Note: the PDK is modified. The flow below ran on ASAP7 with modified .lib files, in which the cells' delays, pin capacitances and power were randomly rescaled. The results are therefore not those of the original ASAP7. The other PDK files (.lef, .gds, wire RC) are unchanged.

===== src/rtl/sketch_pkg.sv =====
// Shared definitions for the sketch memory-segment chain and its downstream stages.
package sketch_pkg;

    localparam int unsigned SKETCH_ADDR_W = 16;
    localparam int unsigned SKETCH_DATA_W = 16;

    typedef struct packed {
        logic [SKETCH_DATA_W-1:0] data;
        logic [SKETCH_ADDR_W-1:0] addr;
        logic                     valid;
        logic                     cnt_valid;
    } sketch_result_t;

endpackage


===== src/rtl/sketch_hot_fifo.sv =====
// Synchronous show-ahead FIFO; wrap-bit pointers, RAM storage read through a registered head.
module sketch_hot_fifo #(
    parameter int unsigned WIDTH = 16,
    parameter int unsigned DEPTH = 64
) (
    input  logic                       clk,
    input  logic                       rst,
    input  logic                       push,
    input  logic                       pop,
    input  logic                       clear,
    input  logic [WIDTH-1:0]           wdata,
    output logic [WIDTH-1:0]           rdata,
    output logic                       full,
    output logic                       empty,
    output logic [$clog2(DEPTH):0]     level
);

    localparam int unsigned AW = $clog2(DEPTH);

    logic [WIDTH-1:0] mem [DEPTH];
    logic [AW:0]      wr_q, wr_d, rd_q, rd_d;
    logic [WIDTH-1:0] head_q;
    logic             do_push, do_pop;

    assign level = wr_q - rd_q;
    assign empty = (level == '0);
    assign full  = (level == (AW+1)'(DEPTH));

    // Clear overrides both ports; a full FIFO accepts a push only alongside a pop.
    assign do_pop  = pop && !empty && !clear;
    assign do_push = push && (!full || do_pop) && !clear;

    always_comb begin
        wr_d = wr_q + (AW+1)'(do_push);
        rd_d = rd_q + (AW+1)'(do_pop);
        if (clear) begin
            wr_d = '0;
            rd_d = '0;
        end
    end

    always_ff @(posedge clk) begin
        if (do_push) begin
            mem[wr_q[AW-1:0]] <= wdata;
        end
    end

    // Head register pre-reads the next entry; bypass covers the entry written this cycle.
    always_ff @(posedge clk) begin
        if (rst) begin
            wr_q   <= '0;
            rd_q   <= '0;
            head_q <= '0;
        end else begin
            wr_q <= wr_d;
            rd_q <= rd_d;
            if (do_push && (wr_q == rd_d)) begin
                head_q <= wdata;
            end else begin
                head_q <= mem[rd_d[AW-1:0]];
            end
        end
    end

    assign rdata = head_q;

endmodule


===== src/rtl/sketch_hot_collector.sv =====
// Hot-page collector: thresholds segment-chain results into a FIFO, bypasses counter readouts.
// Build option: define SKETCH_HOT_CROSSING_EN to report only the exact threshold crossing.
module sketch_hot_collector
    import sketch_pkg::*;
#(
    parameter int unsigned ADDR_WIDTH_FULL = SKETCH_ADDR_W,
    parameter int unsigned DATA_WIDTH      = SKETCH_DATA_W,
    parameter int unsigned FIFO_DEPTH      = 64,
    parameter int unsigned DROP_CNT_WIDTH  = 16
) (
    input  logic                          clk,
    input  logic                          rst,
    input  logic [DATA_WIDTH-1:0]         rd_data_in,
    input  logic                          rd_data_valid_in,
    input  logic [ADDR_WIDTH_FULL-1:0]    rd_addr_in,
    input  logic                          rd_cnt_valid_in,
    input  logic [DATA_WIDTH-1:0]         threshold,
    input  logic                          clear,
    output logic [ADDR_WIDTH_FULL-1:0]    hot_addr,
    output logic                          hot_valid,
    input  logic                          hot_ready,
    output logic                          cnt_rsp_valid,
    output logic [DATA_WIDTH-1:0]         cnt_rsp_data,
    output logic [ADDR_WIDTH_FULL-1:0]    cnt_rsp_addr,
    output logic [DROP_CNT_WIDTH-1:0]     drop_cnt,
    output logic [$clog2(FIFO_DEPTH):0]   fifo_level
);

    logic hit;
    logic is_hot;

`ifdef SKETCH_HOT_CROSSING_EN
    assign hit = (rd_data_in == threshold);
`else
    assign hit = (rd_data_in >= threshold);
`endif

    assign is_hot = rd_data_valid_in && !rd_cnt_valid_in && hit;

    logic                       s1_hot_q;
    logic                       s1_cnt_q;
    logic [DATA_WIDTH-1:0]      s1_data_q;
    logic [ADDR_WIDTH_FULL-1:0] s1_addr_q;

    always_ff @(posedge clk) begin
        if (rst) begin
            s1_hot_q  <= 1'b0;
            s1_cnt_q  <= 1'b0;
            s1_data_q <= '0;
            s1_addr_q <= '0;
        end else begin
            s1_hot_q  <= is_hot;
            s1_cnt_q  <= rd_data_valid_in && rd_cnt_valid_in;
            s1_data_q <= rd_data_in;
            s1_addr_q <= rd_addr_in;
        end
    end

    always_ff @(posedge clk) begin
        if (rst) begin
            cnt_rsp_valid <= 1'b0;
            cnt_rsp_data  <= '0;
            cnt_rsp_addr  <= '0;
        end else begin
            cnt_rsp_valid <= s1_cnt_q;
            if (s1_cnt_q) begin
                cnt_rsp_data <= s1_data_q;
                cnt_rsp_addr <= s1_addr_q;
            end
        end
    end

    logic fifo_full;
    logic fifo_empty;
    logic pop;
    logic drop;

    assign hot_valid = !fifo_empty;
    assign pop       = hot_valid && hot_ready;
    // A push lost to clear is a flush, not an overflow.
    assign drop      = s1_hot_q && fifo_full && !pop && !clear;

    sketch_hot_fifo #(
        .WIDTH (ADDR_WIDTH_FULL),
        .DEPTH (FIFO_DEPTH)
    ) u_fifo (
        .clk   (clk),
        .rst   (rst),
        .push  (s1_hot_q),
        .pop   (pop),
        .clear (clear),
        .wdata (s1_addr_q),
        .rdata (hot_addr),
        .full  (fifo_full),
        .empty (fifo_empty),
        .level (fifo_level)
    );

    always_ff @(posedge clk) begin
        if (rst || clear) begin
            drop_cnt <= '0;
        end else if (drop && (drop_cnt != '1)) begin
            drop_cnt <= drop_cnt + 1'b1;
        end
    end

endmodule

===== config.mk =====
export PLATFORM = asap7
export DESIGN_NAME = sketch_hot_collector
export DESIGN_NICKNAME = d
export VERILOG_FILES = /design/src/rtl/sketch_pkg.sv /design/src/rtl/sketch_hot_fifo.sv /design/src/rtl/sketch_hot_collector.sv
export SDC_FILE = /design/constraint.sdc
export NUM_CORES = 1
export LEC_CHECK = 0
export BC_NLDM_LIB_FILES = /design/modified/asap7sc7p5t_AO_RVT_FF_nldm_211120.lib /design/modified/asap7sc7p5t_INVBUF_RVT_FF_nldm_220122.lib /design/modified/asap7sc7p5t_OA_RVT_FF_nldm_211120.lib /design/modified/asap7sc7p5t_SIMPLE_RVT_FF_nldm_211120.lib /design/modified/asap7sc7p5t_SEQ_RVT_FF_nldm_220123.lib
export BUFFER_PORTS_ARGS = -buffer_cell BUFx2_ASAP7_75t_R
export CAP_MARGIN = 20
export CORE_AREA = 1 1 42 42.2
export CORNER = BC
export CTS_CLUSTER_SIZE = 40
export DETAILED_ROUTE_END_ITERATION = 12
export DIE_AREA = 0 0 43 43.2
export GPL_TIMING_DRIVEN = 1
export PLACE_DENSITY = 0.71
export SYNTH_ARGS = -nofsm -noshare
export SYNTH_HDL_FRONTEND = slang
export SYNTH_HIERARCHICAL = 1
export SYNTH_MINIMUM_KEEP_SIZE = 0
export SYNTH_SLANG_ARGS = --single-unit

===== constraint.sdc =====
# times in ps, capacitances in fF
create_clock -name clk -period 770 [get_ports clk]
set_input_delay 154 -clock clk [delete_from_list [all_inputs] [get_ports clk]]
set_output_delay 154 -clock clk [all_outputs]
set_load 2 [all_outputs]

===== asap7_excerpts/config.mk =====
# From asap7/config.mk (excerpt)
# A value set with ?= is a default, which the design's own settings replace.
export DONT_USE_CELLS          = *x1p*_ASAP7* *xp*_ASAP7*
export DONT_USE_CELLS          += SDF* ICG*
export PLACE_DENSITY ?= 0.60
export MIN_ROUTING_LAYER       ?= M2
export MIN_CLK_ROUTING_LAYER   ?= M4
export MAX_ROUTING_LAYER       ?= M7

===== asap7_excerpts/tech.lef =====
# From asap7/lef/asap7_tech_1x_201209.lef (excerpt)
LAYER M2
  TYPE ROUTING ;
  DIRECTION HORIZONTAL ;
  WIDTH 0.018 ;
  PITCH 0.045 0.036 ;
END M2
LAYER M3
  TYPE ROUTING ;
  DIRECTION VERTICAL ;
  PITCH 0.036 ;
  WIDTH 0.018 ;
END M3
LAYER M4
  TYPE ROUTING ;
  DIRECTION HORIZONTAL ;
  PITCH 0.048 ;
  WIDTH 0.024 ;
END M4
LAYER M5
  TYPE ROUTING ;
  DIRECTION VERTICAL ;
  PITCH 0.048 ;
  WIDTH 0.024 ;
END M5
LAYER M6
  TYPE ROUTING ;
  DIRECTION HORIZONTAL ;
  PITCH 0.064 ;
  WIDTH 0.032 ;
END M6
LAYER M7
  TYPE ROUTING ;
  DIRECTION VERTICAL ;
  PITCH 0.064 ;
  WIDTH 0.032 ;
  TYPE ROUTING ;
  DIRECTION VERTICAL ;
END M7
# From asap7/lef/asap7sc7p5t_28_R_1x_220121a.lef (excerpt)
SITE asap7sc7p5t
  CLASS CORE ;
  SIZE 0.054 BY 0.270 ;
END asap7sc7p5t

===== asap7_excerpts/setRC.tcl =====
# From asap7/setRC.tcl (excerpt)
# Resistance in kohm and capacitance in fF, per um of wire. Final timing uses extracted values instead.
set_layer_rc -layer M2 -resistance 4.62311E-02 -capacitance 1.84542E-01
set_layer_rc -layer M3 -resistance 3.63251E-02 -capacitance 1.53955E-01
set_layer_rc -layer M4 -resistance 2.03083E-02 -capacitance 1.89434E-01
set_layer_rc -layer M5 -resistance 1.93005E-02 -capacitance 1.71593E-01
set_layer_rc -layer M6 -resistance 1.18619E-02 -capacitance 1.76146E-01
set_layer_rc -layer M7 -resistance 1.25311E-02 -capacitance 1.47030E-01
set_wire_rc -signal -resistance 3.23151E-02 -capacitance 1.73323E-01
set_wire_rc -clock -resistance 5.13971E-02 -capacitance 1.44549E-01

===== asap7_excerpts/modified/cells.lib =====
/* modified .lib (not the original values) */
/* An excerpt, not the whole library; the values are the modified ones that the flow read. It holds,
   for a selection of cell families, the type with the most total area after synthesis of the first
   run. Some cells of the worst setup path after synthesis of the first run are included. Some of
   that path's arcs have their delay table, with only the index points near the path's slews and
   loads. Of an arc's conditions, only those that set its delay on the path are kept. The other
   tables are samples, cut to their first index points. All files have the units and conditions of
   the first. Everything else is left out. */
/* /design/modified/asap7sc7p5t_AO_RVT_FF_nldm_211120.lib (modified) */
library (asap7sc7p5t_AO_RVT_FF_nldm_211120) {
  delay_model : table_lookup;
  capacitive_load_unit (1,ff);
  leakage_power_unit : "1pW";
  time_unit : "1ps";
  voltage_unit : "1V";
  input_threshold_pct_fall : 50;
  input_threshold_pct_rise : 50;
  nom_voltage : 0.77;
  output_threshold_pct_fall : 50;
  output_threshold_pct_rise : 50;
  slew_lower_threshold_pct_fall : 10;
  slew_lower_threshold_pct_rise : 10;
  slew_upper_threshold_pct_fall : 90;
  slew_upper_threshold_pct_rise : 90;
  lu_table_template (delay_template_7x7_x1) {
    variable_1 : input_net_transition;
    variable_2 : total_output_net_capacitance;
  }
  power_lut_template (power_template_7x7_x1) {
    variable_1 : input_transition_time;
    variable_2 : total_output_net_capacitance;
  }
  cell (AO21x1_ASAP7_75t_R) {
    area : 0.08748;
    leakage_power () {
      value : 104.159;
    }
    pin (Y) {
      direction : output;
      function : "(A1 * A2) + (B)";
      internal_power () {
        related_pin : "B";
        when : "(!A1 * !A2)";
        rise_power (power_template_7x7_x1) {
          index_1 ("5, 10");
          index_2 ("0.72, 1.44");
          values ( \
            "0.0809659, 0.084775", \
            "0.0770783, 0.0802126" \
          );
        }
      }
    }
    pin (A1) {
      direction : input;
      capacitance : 0.589008;
    }
    pin (A2) {
      direction : input;
      capacitance : 0.602464;
    }
    pin (B) {
      direction : input;
      capacitance : 0.60274;
    }
  }
  cell (AO32x1_ASAP7_75t_R) {
    area : 0.11664;
    pin (Y) {
      direction : output;
      function : "(A1 * A2 * A3) + (B1 * B2)";
      timing () {
        related_pin : "A1";
        timing_sense : positive_unate;
        timing_type : combinational;
        when : "(A2 * A3 * B1 * !B2)";
        cell_fall (delay_template_7x7_x1) {
          index_1 ("10, 20");
          index_2 ("0.72, 1.44");
          values ( \
            "23.5418, 26.3486", \
            "26.0612, 28.8802" \
          );
        }
      }
    }
    pin (A1) {
      direction : input;
      capacitance : 0.528136;
    }
    pin (A2) {
      direction : input;
      capacitance : 0.44625;
    }
    pin (A3) {
      direction : input;
      capacitance : 0.491576;
    }
    pin (B1) {
      direction : input;
      capacitance : 0.461614;
    }
    pin (B2) {
      direction : input;
      capacitance : 0.420935;
    }
  }
}
/* /design/modified/asap7sc7p5t_INVBUF_RVT_FF_nldm_220122.lib (modified) */
library (asap7sc7p5t_INVBUF_RVT_FF_nldm_211120) {
  lu_table_template (delay_template_7x7_x1) {
    variable_1 : input_net_transition;
    variable_2 : total_output_net_capacitance;
  }
  cell (BUFx2_ASAP7_75t_R) {
    area : 0.0729;
    leakage_power () {
      value : 63.4944;
    }
    pin (Y) {
      direction : output;
      function : "A";
    }
    pin (A) {
      direction : input;
      capacitance : 0.542419;
    }
  }
  cell (BUFx3_ASAP7_75t_R) {
    area : 0.08748;
    pin (Y) {
      direction : output;
      function : "A";
      timing () {
        related_pin : "A";
        timing_sense : positive_unate;
        timing_type : combinational;
        cell_fall (delay_template_7x7_x1) {
          index_1 ("5, 10");
          index_2 ("2.88, 5.76");
          values ( \
            "13.2343, 15.842", \
            "14.7848, 17.386" \
          );
        }
      }
    }
    pin (A) {
      direction : input;
      capacitance : 0.651902;
    }
  }
  cell (INVx1_ASAP7_75t_R) {
    area : 0.04374;
    leakage_power () {
      value : 42.0749;
    }
    pin (Y) {
      direction : output;
      function : "!A";
    }
    pin (A) {
      direction : input;
      capacitance : 0.793111;
    }
  }
  cell (INVx3_ASAP7_75t_R) {
    area : 0.0729;
    pin (Y) {
      direction : output;
      function : "!A";
      timing () {
        related_pin : "A";
        timing_sense : negative_unate;
        timing_type : combinational;
        cell_fall (delay_template_7x7_x1) {
          index_1 ("10, 20");
          index_2 ("1.44, 2.88, 5.76");
          values ( \
            "5.90866, 7.833, 10.8887", \
            "7.33101, 9.96681, 13.999" \
          );
        }
      }
    }
    pin (A) {
      direction : input;
      capacitance : 2.27296;
    }
  }
}
/* /design/modified/asap7sc7p5t_OA_RVT_FF_nldm_211120.lib (modified) */
library (asap7sc7p5t_OA_RVT_FF_nldm_211120) {
  lu_table_template (delay_template_7x7_x1) {
    variable_1 : input_net_transition;
    variable_2 : total_output_net_capacitance;
  }
  cell (OA211x2_ASAP7_75t_R) {
    area : 0.11664;
    leakage_power () {
      value : 119.758;
    }
    pin (Y) {
      direction : output;
      function : "(A1 * B * C) + (A2 * B * C)";
    }
    pin (A1) {
      direction : input;
      capacitance : 0.573636;
    }
    pin (A2) {
      direction : input;
      capacitance : 0.604644;
    }
    pin (B) {
      direction : input;
      capacitance : 0.463238;
    }
    pin (C) {
      direction : input;
      capacitance : 0.474097;
    }
  }
  cell (OA31x2_ASAP7_75t_R) {
    area : 0.2187;
    pin (Y) {
      direction : output;
      function : "(A1 * B1) + (A2 * B1) + (A3 * B1)";
      timing () {
        related_pin : "A2";
        timing_sense : positive_unate;
        timing_type : combinational;
        cell_rise (delay_template_7x7_x1) {
          index_1 ("10, 20, 40");
          index_2 ("1.44, 2.88, 5.76");
          values ( \
            "28.2298, 31.9601, 38.1936", \
            "32.255, 35.938, 42.1627", \
            "38.9772, 42.7277, 48.9985" \
          );
        }
      }
    }
    pin (A1) {
      direction : input;
      capacitance : 1.03547;
    }
    pin (A2) {
      direction : input;
      capacitance : 1.04004;
    }
    pin (A3) {
      direction : input;
      capacitance : 1.22821;
    }
    pin (B1) {
      direction : input;
      capacitance : 0.589534;
    }
  }
}
/* /design/modified/asap7sc7p5t_SIMPLE_RVT_FF_nldm_211120.lib (modified) */
library (asap7sc7p5t_SIMPLE_RVT_FF_nldm_250407) {
  lu_table_template (delay_template_7x7) {
    variable_1 : input_net_transition;
    variable_2 : total_output_net_capacitance;
  }
  power_lut_template (power_template_7x7) {
    variable_1 : input_transition_time;
    variable_2 : total_output_net_capacitance;
  }
  cell (AND2x2_ASAP7_75t_R) {
    area : 0.08748;
    pin (Y) {
      direction : output;
      function : "(A * B)";
      timing () {
        related_pin : "B";
        timing_sense : positive_unate;
        timing_type : combinational;
        cell_fall (delay_template_7x7) {
          index_1 ("40, 80");
          index_2 ("1.44, 2.88");
          values ( \
            "18.1563, 19.9804", \
            "23.3926, 25.3583" \
          );
        }
      }
    }
    pin (A) {
      direction : input;
      capacitance : 0.639046;
    }
    pin (B) {
      direction : input;
      capacitance : 0.652022;
    }
  }
  cell (AND3x1_ASAP7_75t_R) {
    area : 0.08748;
    cell_leakage_power : 40.6238;
    leakage_power () {
      value : 40.6238;
    }
    pin (Y) {
      direction : output;
      function : "(A * B * C)";
    }
    pin (A) {
      direction : input;
      capacitance : 0.738254;
    }
    pin (B) {
      direction : input;
      capacitance : 0.692065;
    }
    pin (C) {
      direction : input;
      capacitance : 0.729321;
    }
  }
  cell (FAx1_ASAP7_75t_R) {
    area : 0.20412;
    pin (CON) {
      direction : output;
      function : "(!A * !B) + (!A * !CI) + (!B * !CI)";
      timing () {
        related_pin : "CI";
        timing_sense : negative_unate;
        timing_type : combinational;
        when : "(A * !B)";
        cell_fall (delay_template_7x7) {
          index_1 ("20, 40");
          index_2 ("1.44, 2.88, 5.76, 11.52");
          values ( \
            "19.9864, 26.4597, 39.226, 64.5654", \
            "25.2972, 32.9059, 45.8786, 71.2241" \
          );
        }
      }
    }
    pin (SN) {
      direction : output;
      function : "(A * B * !CI) + (A * !B * CI) + (!A * B * CI) + (!A * !B * !CI)";
    }
    pin (A) {
      direction : input;
      capacitance : 1.94112;
    }
    pin (B) {
      direction : input;
      capacitance : 2.12988;
    }
    pin (CI) {
      direction : input;
      capacitance : 1.56873;
    }
  }
  cell (MAJx2_ASAP7_75t_R) {
    area : 0.13122;
    cell_leakage_power : 168.126;
    leakage_power () {
      value : 168.126;
    }
    pin (Y) {
      direction : output;
      function : "(A * B) + (A * C) + (B * C)";
    }
    pin (A) {
      direction : input;
      capacitance : 0.627085;
    }
    pin (B) {
      direction : input;
      capacitance : 1.18816;
    }
    pin (C) {
      direction : input;
      capacitance : 1.02321;
    }
  }
  cell (NAND2x1_ASAP7_75t_R) {
    area : 0.08748;
    cell_leakage_power : 66.4507;
    leakage_power () {
      value : 66.4507;
    }
    pin (Y) {
      direction : output;
      function : "(!A) + (!B)";
      timing () {
        related_pin : "B";
        timing_sense : negative_unate;
        timing_type : combinational;
        cell_rise (delay_template_7x7) {
          index_1 ("10, 20, 40");
          index_2 ("0.72, 1.44, 2.88");
          values ( \
            "10.5352, 13.3871, 18.7518", \
            "13.5624, 17.334, 23.3075", \
            "17.9951, 22.9365, 30.7785" \
          );
        }
      }
    }
    pin (A) {
      direction : input;
      capacitance : 0.917133;
    }
    pin (B) {
      direction : input;
      capacitance : 0.918467;
    }
  }
  cell (NOR2x1_ASAP7_75t_R) {
    area : 0.08748;
    cell_leakage_power : 39.4507;
    leakage_power () {
      value : 39.4507;
    }
    pin (Y) {
      direction : output;
      function : "(!A * !B)";
      timing () {
        related_pin : "A";
        timing_sense : negative_unate;
        timing_type : combinational;
        cell_rise (delay_template_7x7) {
          index_1 ("5, 10, 20");
          index_2 ("0.72, 1.44");
          values ( \
            "8.78647, 11.2328", \
            "10.3647, 12.8891", \
            "12.398, 15.4077" \
          );
        }
      }
      internal_power () {
        related_pin : "B";
        rise_power (power_template_7x7) {
          index_1 ("5, 10, 20");
          index_2 ("0.72, 1.44");
          values ( \
            "0.623571, 0.637982", \
            "0.607549, 0.6195", \
            "0.604718, 0.610782" \
          );
        }
      }
    }
    pin (A) {
      direction : input;
      capacitance : 1.13302;
    }
    pin (B) {
      direction : input;
      capacitance : 1.14836;
    }
  }
  cell (OR4x1_ASAP7_75t_R) {
    area : 0.10206;
    cell_leakage_power : 55.9979;
    leakage_power () {
      value : 55.9979;
    }
    pin (Y) {
      direction : output;
      function : "(A) + (B) + (C) + (D)";
    }
    pin (A) {
      direction : input;
      capacitance : 0.860578;
    }
    pin (B) {
      direction : input;
      capacitance : 0.803875;
    }
    pin (C) {
      direction : input;
      capacitance : 0.802158;
    }
    pin (D) {
      direction : input;
      capacitance : 0.82588;
    }
  }
  cell (OR4x2_ASAP7_75t_R) {
    area : 0.11664;
    pin (Y) {
      direction : output;
      function : "(A) + (B) + (C) + (D)";
      timing () {
        related_pin : "A";
        timing_sense : positive_unate;
        timing_type : combinational;
        cell_fall (delay_template_7x7) {
          index_1 ("10, 20, 40");
          index_2 ("2.88, 5.76");
          values ( \
            "24.1679, 28.1008", \
            "26.1168, 30.0527", \
            "30.3417, 34.2488" \
          );
        }
      }
    }
    pin (A) {
      direction : input;
      capacitance : 0.860608;
    }
    pin (B) {
      direction : input;
      capacitance : 0.804301;
    }
    pin (C) {
      direction : input;
      capacitance : 0.801305;
    }
    pin (D) {
      direction : input;
      capacitance : 0.824927;
    }
  }
  cell (XNOR2x2_ASAP7_75t_R) {
    area : 0.16038;
    cell_leakage_power : 104.968;
    leakage_power () {
      value : 104.968;
    }
    pin (Y) {
      direction : output;
      function : "(A * B) + (!A * !B)";
      timing () {
        related_pin : "B";
        timing_sense : non_unate;
        timing_type : combinational;
        cell_rise (delay_template_7x7) {
          index_1 ("10, 20, 40");
          index_2 ("1.44, 2.88, 5.76, 11.52");
          values ( \
            "19.3557, 21.3725, 24.9921, 31.8801", \
            "21.7002, 23.7158, 27.3381, 34.227", \
            "24.9058, 26.9234, 30.5476, 37.4369" \
          );
        }
      }
    }
    pin (A) {
      direction : input;
      capacitance : 1.23375;
    }
    pin (B) {
      direction : input;
      capacitance : 1.15635;
    }
  }
}
/* /design/modified/asap7sc7p5t_SEQ_RVT_FF_nldm_220123.lib (modified) */
library (asap7sc7p5t_SEQ_RVT_FF_nldm_220123) {
  lu_table_template (delay_template_7x7) {
    variable_1 : input_net_transition;
    variable_2 : total_output_net_capacitance;
  }
  power_lut_template (passive_power_template_7x1) {
    variable_1 : input_transition_time;
  }
  cell (DFFHQNx1_ASAP7_75t_R) {
    area : 0.2916;
    leakage_power () {
      value : 150.698;
    }
    pin (QN) {
      direction : output;
      function : "IQN";
      timing () {
        related_pin : "CLK";
        timing_sense : non_unate;
        timing_type : rising_edge;
        cell_fall (delay_template_7x7) {
          index_1 ("5, 10");
          index_2 ("1.44, 2.88");
          values ( \
            "25.4102, 29.5115", \
            "26.4951, 30.5974" \
          );
        }
      }
    }
    pin (CLK) {
      direction : input;
      capacitance : 0.647292;
      internal_power () {
        when : "(!D * !QN)";
        fall_power (passive_power_template_7x1) {
          index_1 ("5, 10");
          values ( \
            "0.664244, 0.658882" \
          );
        }
      }
    }
    pin (D) {
      direction : input;
      capacitance : 0.770474;
    }
    ff (IQN,IQNN) {
      clocked_on : "CLK";
      next_state : "!D";
    }
  }
}

(results with the modified .lib)
# The excerpt's cells in the synthesized netlist of the first run
# synth_cell_usage
cell	count	total_area_um2
DFFHQNx1	1137	331.549
AO21x1	1317	115.211
NOR2x1	1023	89.492
BUFx2	560	40.824
AND3x1	457	39.978
NAND2x1	189	16.534
OA211x2	125	14.580
AND2x2	156	13.647
OR4x1	125	12.758
INVx1	184	8.048
AO32x1	37	4.316
XNOR2x2	20	3.208
OA31x2	9	1.968
BUFx3	13	1.137
MAJx2	7	0.919
INVx3	4	0.292
OR4x2	2	0.233
FAx1	1	0.204
types not in the excerpt (32)	445	56.920
all cells	5811	751.818

# Worst setup path after synthesis of the first run, arc by arc
# OpenSTA, ideal clock, no wires.
# synth_launch
path_kind	reg2reg
launch_clk_at_ps	0.0
# synth_path_arcs
cell	pins	edges	input_slew_ps	fanout	load_fF	cell_delay_ps
DFFHQNx1	CLK to QN	rise to fall	0.0	3	1.88	25.6
BUFx2	A to Y	fall to fall	13.9	10	8.77	24.8
BUFx2	A to Y	fall to fall	23.6	10	8.99	27.8
NAND2x1	B to Y	fall to rise	24.3	1	1.57	19.1
FAx1	CI to CON	rise to fall	24.0	5	4.51	35.0
AND2x2	B to Y	fall to fall	57.2	1	0.51	19.2
AO221x1	C to Y	fall to fall	5.2	2	1.65	28.3
AO32x1	A1 to Y	fall to fall	15.6	1	1.05	26.2
XNOR2x2	B to Y	fall to rise	12.3	4	4.80	24.3
INVx3	A to Y	rise to fall	16.5	6	5.61	12.7
OR4x2	A to Y	fall to fall	15.8	6	5.03	28.2
INVx2	A to Y	fall to rise	16.1	8	6.78	19.1
(+4 left out)	-	-	-	-	-	-
AO22x2	A2 to Y	fall to fall	9.5	2	1.41	22.9
AO221x1	C to Y	fall to fall	9.9	1	0.65	25.5
BUFx3	A to Y	fall to fall	9.9	9	5.18	16.8
BUFx2	A to Y	fall to fall	11.4	10	5.78	20.6
BUFx2	A to Y	fall to fall	16.7	10	5.97	22.4
BUFx2	A to Y	fall to fall	17.2	10	6.82	23.6
AO21x1	B to Y	fall to fall	19.1	1	0.60	20.7
AO21x1	B to Y	fall to fall	8.0	1	0.68	18.2
AND3x1	B to Y	fall to fall	8.4	1	0.68	9.1
OR5x1	B to Y	fall to fall	4.8	1	1.18	22.2
AOI21x1	A1 to Y	fall to rise	10.4	1	1.02	10.5
OA31x2	A2 to Y	rise to rise	18.2	1	0.77	29.8
# synth_capture
arrival_ps	601.4
required_ps	759.4
path_slack_ps	158.0

(results with the modified .lib)
==> results of run 1 <==
==> cells in the mapped netlist (3+ instances only) <==
cell type	instances	area, sq um
AND5x1	3	0.350
AO33x2	10	1.46
AO21x1	1317	115
AND2x2	156	13.6
AO221x1	62	9.04
AO22x1	5	0.656
INVx1	184	8.05
OR3x1	44	3.85
XOR2x2	7	1.12
AO32x1	37	4.32
BUFx2	560	40.8
XNOR2x2	20	3.21
AND4x1	13	1.33
INVx3	4	0.292
OR2x2	24	2.10
AOI221x1	10	2.04
AND3x1	457	40.0
DFFHQNx1	1137	332
NAND3x1	3	0.481
OR4x1	125	12.8
OA21x2	89	9.08
AO211x2	5	1.17
OAI22x1	9	1.31
OA22x2	56	8.16
NOR2x1	1023	89.5
NAND2x1	189	16.5
OA211x2	125	14.6
MAJx2	7	0.919
AO31x2	10	2.33
BUFx3	13	1.14
AOI22x1	11	1.60
OR5x1	13	1.52
AOI21x1	20	2.33
OA31x2	9	1.97
AOI211x1	10	1.75
OAI21x1	25	2.92
==> cells in the final DEF (no fill, tap or decap), types with 62 or more instances in the layout <==
master,instances
NAND2x1,189
OA21x2,89
OA211x2,125
OR4x1,125
AO21x1,1317
INVx1,167
BUFx3,107
AND3x1,457
BUFx16f,62
AND2x2,156
BUFx2,126
DFFHQNx1,1137
NOR2x1,1023
==> cells by family after synthesis <==
kind of cell,share of synthesized area
xor gates and xnor gates,0.00623
and+or+nand+nor,0.243
buffers and inverters,0.0676
DFF,0.441
AOI/OAI and AO/OA,0.241
adders and majority gates,0.00149
==> where the power goes <==
| group | switching [mW] | internal, mW |
|---|---|---|
| Clock | 0.928 | 0.845 |
| Sequential | 0.0915 | 2.07 |
| Combinational | 0.192 | 0.176 |
| Total | 1.21 | 3.09 |
==> routing by layer <==
layer,up-vias,global-route usage
M7,-,0
M6,0,0
M5,4,0.0165
M4,229,0.0296
M3,2984,0.221
M2,28100,0.262
M1,19400,-
==> final timing paths <==
path                                          to  slack (ps)
worst max register to register  u_fifo/rdata[12]          24
worst min-delay path                drop_cnt[15]          32
worst max-delay path            u_fifo/rdata[12]          24
worst min register to register      drop_cnt[15]          32
==> layout make-up <==
cell class | instances | share of cell area
tap | 381 | 0.0143
clock buffer | 103 | 0.0375
sequential | 1137 | 0.428
multi-input combinational | 3908 | 0.477
clock inverter | 16 | 0.00222
timing repair buffer | 252 | 0.0293
inverter | 190 | 0.0112
==> registers in the layout (all words and copies together), names as in the netlist <==
name           cells
s1_data_q         16
u_fifo/wr_q        7
cnt_rsp_addr      16
cnt_rsp_data      16
cnt_rsp_valid      1
s1_cnt_q           1
u_fifo/rdata      16
s1_hot_q           1
u_fifo/rd_q        7
drop_cnt          16
s1_addr_q         16
u_fifo/mem      1024
==> per-stage QoR <==
step / instance area (sq um) / instances / utilization / total power [mW]
after floorplan: 752 / 5811 / - / 2.51
after global placement: 742 / 5864 / 0.442 / 2.58
after detailed placement: 743 / 5865 / 0.442 / 2.58
after CTS: 773 / 5984 / 0.460 / 4.31
after global routing: 774 / 5987 / 0.461 / 4.39
final: 774 / 5987 / 0.461 / 4.30
==> impl_metrics.csv, run 1 <==
group,metric,value,unit
floorplan,die_x,43,um
timing,relSlewSlack,0.0818,
timing,whs,31.8,ps
status,status,"completed",
floorplan,start_util,0.448,
placement,gp_congestion,0.576,
floorplan,ios,127,
floorplan,die_y,43.2,um
timing,tns,0,ps
routing,via_per_inst,8.47,
placement,hpwlAfterDp,10.6,mm
layout,regArea,332,sq um
grt,grt.overflow.total,0,
worst_setup_path,cp_cell_sequence,"INVx1, NAND2x1, FAx1, AND2x2, AO221x1, AO32x1, XNOR2x2, INVx3, OR4x2, INVx2, INVx1, AND2x2, AO21x1, INVx1, AO211x2, AOI211x1, BUFx24, AND3x1, OR4x1, AO32x1, OA21x2, AOI211x1, OA31x2",
worst_setup_path,cp_max_fo,183,
synth,synthFlopType,"DFFHQNx1",
worst_setup_path,crit_arrival,812,ps
placement,portBuffers,126,
timing,setup_ws,24.3,ps
routing,dr.pass1.iters,4,
routing,wirelength,17.4,mm
hold_path,min_from,"drop_cnt[15]",
grt,grt_util_all_layers,0.109,
worst_setup_path,r2r_start,"u_fifo/rd_q[0]",
timing,hold_viol,0,
worst_setup_path,crit_type,"register to register",
synth,synth_nets,5866,
routing,vias,50700,
layout,diodes,0,
hold_path,hold_path.class,"register to register",
clocking,clk_latency,80,ps
worst_setup_path,crit_top_cell,"INVx1",
routing,dr_wl_m3,8.33,mm
worst_setup_path,ff2ff_path_depth,23,
timing,max_freq,1340,MHz
layout,multi_input_comb_area,369,sq um
timing,clock-skew-final,9.56,ps
clocking,root_buffer,"BUFx8",
routing,wl_per_cell,2.90,um
synth,netlist_area,752,sq um
floorplan,core-area,0.00168,sq mm
routing,top_layer,"M6",
worst_setup_path,cp.depth,23,
synth,avgSynthCellArea,0.129,sq um
worst_setup_path,critPathLaunch,"u_fifo/rd_q[0]",
grt,grt_max_degree,184,
clocking,tritoncts,"built",
worst_setup_path,cp_slowest_stage_delay,48,ps
clocking,cts_made_buffers,66,
power,leakage,471,nW
timing,fin_crit_sh,0.968,
timing,final_max_slew_viol_count,0,
placement,pre_cts_ws,99.1,ps
timing,setup_violations,0,
layout,syn2layout_area_growth,2.99,%
job,maxCapViolCount,0,
layout,nFillCells,7860,
clocking,clockBufferDepth,3,
worst_setup_path,required,836,ps
clocking,tritoncts_num_sinks,1137,
power,ir_worst_vdd,2.46,mV
clocking,h-tree-depth,3,
floorplan,rows,152,
timing,tightest_slew,294,ps
layout,final_nets,5610,
synth,yosysSeqAreaShare,0.441,
power,powerDensity,5560,mW/mm^2
timing,min_period,746,ps
routing,wl_m2,6.82,mm
clocking,cts.repair.resized,0,
synth,synthArstFlopShare,0,
synth,ys_ff_latch,1137,
floorplan,die_area,0.00186,sq mm
routing,drcViolationCount,0,
worst_setup_path,critical_path_buf_inv_count,6,
grt,grt_pass1_wl,25.7,mm
synth,synthDistinctLibCells,50,
timing,rsz0062_at_grt,"no",
synth,yosysWarningCount,33,
clocking,postCtsSetupRepairBufs,0,
worst_setup_path,worstSetupEndpointType,"register",
synth,synthCells,5811,
layout,drive_above_1_share,0.164,
clocking,cts.clk_slew.worst_paths,14,ps
clocking,hold_buffers,0,
worst_setup_path,start_kind,"register",
hold_path,hold_depth,1,
worst_setup_path,crit_family,"compound AO/OA/AOI/OAI gates",
routing,antenna_left,0,
grt,grt_pass1_vias,44300,
worst_setup_path,crit_slowest_cell,"BUFx24",
routing,wl_m4,1.87,mm
routing,drt-initial-drc-count,1452,
(Power assumes the default switching activity.)
==> run 2: changes to the inputs <==
--- a/config.mk
+++ b/config.mk
@@ -7,5 +7,5 @@
 export LEC_CHECK = 0
 export BC_NLDM_LIB_FILES = /design/modified/asap7sc7p5t_AO_RVT_FF_nldm_211120.lib /design/modified/asap7sc7p5t_INVBUF_RVT_FF_nldm_220122.lib /design/modified/asap7sc7p5t_OA_RVT_FF_nldm_211120.lib /design/modified/asap7sc7p5t_SIMPLE_RVT_FF_nldm_211120.lib /design/modified/asap7sc7p5t_SEQ_RVT_FF_nldm_220123.lib
-export BUFFER_PORTS_ARGS = -buffer_cell BUFx2_ASAP7_75t_R
+export BUFFER_PORTS_ARGS = -buffer_cell BUFx4_ASAP7_75t_R
 export CAP_MARGIN = 20
 export CORE_AREA = 1 1 42 42.2
@@ -15,5 +15,5 @@
 export DIE_AREA = 0 0 43 43.2
 export GPL_TIMING_DRIVEN = 1
-export PLACE_DENSITY = 0.71
+export PLACE_DENSITY = 0.73
 export SYNTH_ARGS = -nofsm -noshare
 export SYNTH_HDL_FRONTEND = slang
==> constraint.sdc (replaced) <==
# times in ps, capacitances in fF
create_clock -name clk -period 650 [get_ports clk]
set_input_delay 130 -clock clk [delete_from_list [all_inputs] [get_ports clk]]
set_output_delay 130 -clock clk [all_outputs]
set_load 5 [all_outputs]
(results with the modified .lib)
==> run 2 against run 1 <==
The run now ends with negative setup slack unresolved. Core utilization rose by 0.39 points. Via count grew 1.0%. Final area is 0.85% higher. Clock power grew 14%. First-iteration DRC count rose by 0.55%. Worst hold slack better by 1.2 ps. Setup slack got worse by 25 ps. Critical endpoint is now u_fifo/rdata[11].
==> impl_metrics.csv, run 2 (synthesis results as in run 1) <==
group,metric,value,unit
status,status,"finished with violations",
status,failed_checks,"negative setup slack",
worst_setup_path,r2r-end,"u_fifo/rdata[11]",
floorplan,core-area,0.00168,sq mm
timing,max_freq,1540,MHz
worst_setup_path,r2r_start,"u_fifo/rd_q[0]",
routing,via_per_inst,8.51,
layout,drive_above_1_share,0.169,
worst_setup_path,r2r_slack,-0.3,ps
worst_setup_path,worstSetupEndpointType,"register",
clocking,cts.clk_slew.worst_paths,14,ps
routing,vias,51200,
worst_setup_path,start_kind,"register",
worst_setup_path,cp_cell_sequence,"INVx1, NAND2x1, FAx1, AND2x2, AO221x1, AO32x1, XNOR2x2, INVx3, OR4x2, INVx3, INVx1, AND2x2, AND3x1, AND3x1, AO22x2, AO221x2, BUFx6f, BUFx4f, AO221x1, AND3x1, AO31x2, OR4x1, OA211x2, AOI221x1",
hold_path,hold_depth,1,
layout,nFillCells,7786,
layout,syn2layout_area_growth,3.87,%
routing,wirelength,17.7,mm
power,ir_worst_vdd,2.62,mV
job,maxCapViolCount,0,
grt,grt_pass1_wl,25.9,mm
timing,min_period,650,ps
floorplan,die_area,0.00186,sq mm
placement,place_inst,5890,
layout,stdcell_count,6017,
timing,hold_viol,0,
routing,drcViolationCount,0,
worst_setup_path,crit_arrival,714,ps
hold_path,hold_end,"drop_cnt[15]",
placement,portBuffers,126,
clocking,clockBufferDepth,3,
clocking,clk_latency,80,ps
placement,hpwlAfterDp,11.0,mm
hold_path,min_from,"drop_cnt[15]",
power,leakage,478,nW
placement,post_dp_cell_area,749,sq um
worst_setup_path,ff2ff_path_depth,24,
timing,setup_ws,-0.335,ps
floorplan,die_x,43,um
floorplan,rows,152,
clocking,h-tree-depth,3,
layout,diodes,0,
clocking,tritoncts_num_sinks,1137,
worst_setup_path,cp_max_fo,35,
hold_path,hold_path.class,"register to register",
timing,fin_crit_sh,1.00,
routing,antenna_left,0,
floorplan,ios,127,
timing,whs,33.0,ps
worst_setup_path,crit_top_cell,"AND3x1",
grt,grt_pass1_vias,44600,
grt,grt_max_degree,75,
grt,grt.overflow.total,0,
grt,grt_util_all_layers,0.110,
routing,dr.pass1.iters,4,
clocking,root_buffer,"BUFx8",
timing,clock-skew-final,10.2,ps
worst_setup_path,required,714,ps
clocking,cts_made_buffers,67,
routing,drt-initial-drc-count,1460,
power,powerDensity,6440,mW/mm^2
layout,layout_common_cells,"AO21x1 (1317), DFFHQNx1 (1137), NOR2x1 (1023)",
layout,largest_reg_flops,1024,
clocking,tritoncts,"built",
timing,relSlewSlack,0.287,
worst_setup_path,crit_type,"register to register",
placement,gp_congestion,0.596,
timing,final_max_slew_viol_count,0,
floorplan,start_util,0.448,
timing,tightest_slew,228,ps
timing,setup_violations,1,
layout,stdcell_area,781,sq um
layout,final_nets,5644,
floorplan,die_y,43.2,um
routing,wl_per_cell,2.93,um
worst_setup_path,crit_slowest_cell,"OA211x2",
worst_setup_path,cp_slowest_stage_delay,49,ps
layout,final_common_cell,"AO21x1",
run 2: cell count changes in the layout (fill, tap and decap cells not counted), moves of 2 or more:
cell and change:
BUFx4f +2, CKINVDCx5p33 +3, BUFx2 -126, INVx5 +2
BUFx4 +126, INVx3 -3, BUFx24 -5, BUFx12f +2
BUFx12 -4, BUFx3 +15, BUFx6f +17
run 2: worst max-delay path by stage:
stage / startpoint / endpoint / cells past startpoint
6_report: u_fifo/rd_q[0] / u_fifo/rdata[11] / 24
4_1_cts: u_fifo/rd_q[0] / u_fifo/rdata[11] / 24
5_1_grt: u_fifo/rd_q[0] / u_fifo/rdata[11] / 24
2_1_floorplan: u_fifo/wr_q[0] / u_fifo/rdata[3] / 25
3_3_place_gp: u_fifo/rd_q[0] / u_fifo/rdata[11] / 24
3_5_place_dp: u_fifo/rd_q[0] / u_fifo/rdata[11] / 24
run 2: metal layers:
metal,wire length (um),global-route usage
M4,2140,0.0326
M6,26,0.00119
M7,10,0.000388
M3,8390,0.221
M2,6750,0.265
M5,329,0.0155
run 2: repair_timing:
action                     in CTS  in global routing
setup buffers                   0                  5
hold buffers                    0                  0
setup endpoints to repair       0                  6
resized for setup               0                 13
run 2: area by class of cell:
type	count	area (sq um)	share of cell area
clock buffers	97	26.2	0.0335
repair buffers	284	30.4	0.0390
clock inverters	19	3.32	0.00426
flip-flops and latches	1137	332	0.425
inverters	190	8.72	0.0112
well taps	381	11.1	0.0142
multi-input cells	3909	370	0.473
run 2: where the power goes:
group | total (mW) | switching (mW) | internal (mW)
combinational | 0.454 | 0.236 | 0.218
sequential | 2.56 | 0.110 | 2.45
clock | 2.01 | 1.11 | 0.903
total | 5.03 | 1.45 | 3.57
run 2: through the flow:
step           utilization  TNS (ps)  power, mW  setup slack, ps
2_1_floorplan            -         0       2.99             21.6
3_3_place_gp         0.446         0       3.08             19.2
3_5_place_dp         0.446         0       3.08             22.8
4_1_cts              0.463         0       5.04             14.1
5_1_grt              0.465     -8.88       5.13            -8.88
6_report             0.465    -0.335       5.03           -0.335
run 2: worst max-delay path: cells and delay by family (launching register included):
family	cells	cell delay, ps
xor gates and xnor gates	1	25
AOI/OAI and AO/OA	8	246
and+or+nand+nor	8	153
DFF	1	29
adders and majority gates	1	23
buffers and inverters	6	119
==> run 3: changes to the inputs <==
- CTS_BUF_LIST: default -> BUFx8_ASAP7_75t_R
(results with the modified .lib)
==> run 3 against run 2 <==
The run now ends clean. Setup slack improved by 6.5 ps. Fmax rose by 1.0%. Core utilization increased by 0.099 points. Non-clock buffer count down 2. Sequential power hardly changed. Clock power barely moved. Routed wire length is 0.78% higher. Via count is 0.85% higher. Cell count grew 2.2%. Sequential share of layout area is 0.090 points lower. Global-route usage up 0.16 points. Critical path type unchanged. Largest cell class unchanged.
==> impl_metrics.csv, run 3 (synthesis results as in run 1) <==
group,metric,value,unit
worst_setup_path,crit_arrival,710,ps
clocking,root_buffer,"BUFx8",
layout,final_nets,5726,
clocking,cts.clk_slew.worst_paths,12,ps
floorplan,die_y,43.2,um
placement,gp_congestion,0.596,
timing,setup_ws,6.16,ps
job,maxCapViolCount,0,
routing,wl_m2,6.72,mm
routing,via_per_inst,8.40,
power,ir_worst_vdd,2.49,mV
routing,vias,51700,
timing,hold_viol,0,
routing,dr.pass1.iters,5,
grt,grt_pass1_vias,45300,
routing,dr_wl_m3,8.40,mm
worst_setup_path,worstSetupEndpointType,"register",
clocking,clockBufferDepth,3,
floorplan,die_x,43,um
layout,syn2layout_area_growth,4.09,%
floorplan,core-area,0.00168,sq mm
floorplan,rows,152,
floorplan,ios,127,
timing,tns,0,ps
floorplan,start_util,0.448,
power,leakage,476,nW
layout,layout_common_cells,"AO21x1 (1317), DFFHQNx1 (1137), NOR2x1 (1023)",
status,status,"completed",
clocking,clk_latency,79,ps
placement,portBuffers,126,
floorplan,die_area,0.00186,sq mm
timing,clock-skew-final,6.22,ps
placement,place_inst,5890,
timing,max_freq,1550,MHz
grt,grt.overflow.total,0,
clocking,tritoncts,"built",
worst_setup_path,crit_type,"register to register",
routing,antenna_left,0,
layout,drive_above_1_share,0.178,
worst_setup_path,required,716,ps
routing,drt-initial-drc-count,1425,
placement,pre_cts_ws,22.8,ps
timing,relSlewSlack,0.279,
layout,stdcell_count,6148,
clocking,tritoncts_num_sinks,1137,
power,powerDensity,6410,mW/mm^2
routing,wl_m4,2.26,mm
grt,grt_max_degree,75,
routing,wl_per_cell,2.89,um
placement,hpwlAfterDp,11.0,mm
layout,diodes,0,
timing,rsz0062_at_grt,"yes",
timing,fin_crit_sh,0.991,
routing,drcViolationCount,0,
layout,final_common_cell,"AO21x1",
worst_setup_path,start_kind,"register",
timing,min_period,644,ps
routing,wirelength,17.8,mm
clocking,cts_made_buffers,152,
clocking,h-tree-depth,4,
hold_path,hold_path.class,"register to register",
clocking,hold_buffers,0,
timing,setup_violations,0,
grt,grt_util_all_layers,0.111,
timing,final_max_slew_viol_count,0,
worst_setup_path,cp_max_fo,71,
grt,grt_pass1_wl,26.2,mm
layout,largest_reg_flops,1024,
timing,tightest_slew,231,ps
==> run 3: cell types whose count changed in the layout (fill, tap and decap cells not counted), moves of 5 or more <==
cell	delta
INVx1	+55
BUFx8	+144
BUFx12	-12
INVx3	-7
INVx2	+34
CKINVDCx5p33	-5
BUFx16f	-60
BUFx3	-13
==> run 3: path summary, 6_finish.rpt <==
path	startpoint	to	slack, ps	depth (start not counted)
worst max-delay path	u_fifo/rd_q[0]	u_fifo/rdata[13]	6	23
worst min-delay path	drop_cnt[15]	drop_cnt[15]	33	1
worst min register to register	drop_cnt[15]	drop_cnt[15]	33	1
worst max register to register	u_fifo/rd_q[0]	u_fifo/rdata[13]	6	23
==> run 3: critical path, stage by stage (launching register included) <==
cell	delay [ps]
DFFHQNx1	28
INVx1	16
NAND2x1	21
FAx1	23
AND2x2	17
AO221x1	29
AO32x1	28
XNOR2x2	25
INVx3	12
OR4x2	30
INVx3	18
INVx1	17
AND2x2	16
AND3x1	17
AND3x1	16
AO22x2	24
AO221x2	42
BUFx6f	23
AO21x1	39
OA22x2	27
OA211x2	43
OR3x1	18
OA211x2	38
AOI221x1	18
==> run 3: final cells by class <==
type | count | area, sq um
Tap cell | 381 | 11.1
Sequential cell | 1137 | 332
Fill cell | 7859 | 897
Timing Repair Buffer | 282 | 29.8
Clock inverter | 97 | 5.18
Clock buffer | 153 | 26.8
Multi-Input combinational cell | 3908 | 369
Inverter | 190 | 8.72
==> run 3: per-layer routing <==
metal,up-vias,GRT usage,share of wire
M4,357,0.0349,0.13
M2,28100,0.268,0.38
M1,19600,-,-
M5,6,0.0196,0.021
M3,3526,0.221,0.47
M6,2,0.00119,0.0014
M7,-,0.000388,0.00039
==> run 3: power by group <==
group          internal [mW]  switching [mW]
sequential              2.46           0.110
clock                  0.859            1.13
combinational          0.218           0.235
total                   3.54            1.48
==> run 3: metrics by stage <==
stage,instance area (sq um),hold WS (ps),power (mW),util
final,783,32.7,5.02,0.466
after global routing,783,34.5,5.14,0.466
after CTS,781,32.8,5.03,0.465
after detailed placement,749,32.5,3.08,0.446
after global placement,749,31.8,3.08,0.446
after floorplan,752,30.5,2.99,-
==> run 3: repair_timing <==
| item | 4_1_cts | 5_1_grt |
|---|---|---|
| resized for setup | 0 | 8 |
| setup buffers | 0 | 5 |
| setup endpoints to repair | 0 | 6 |
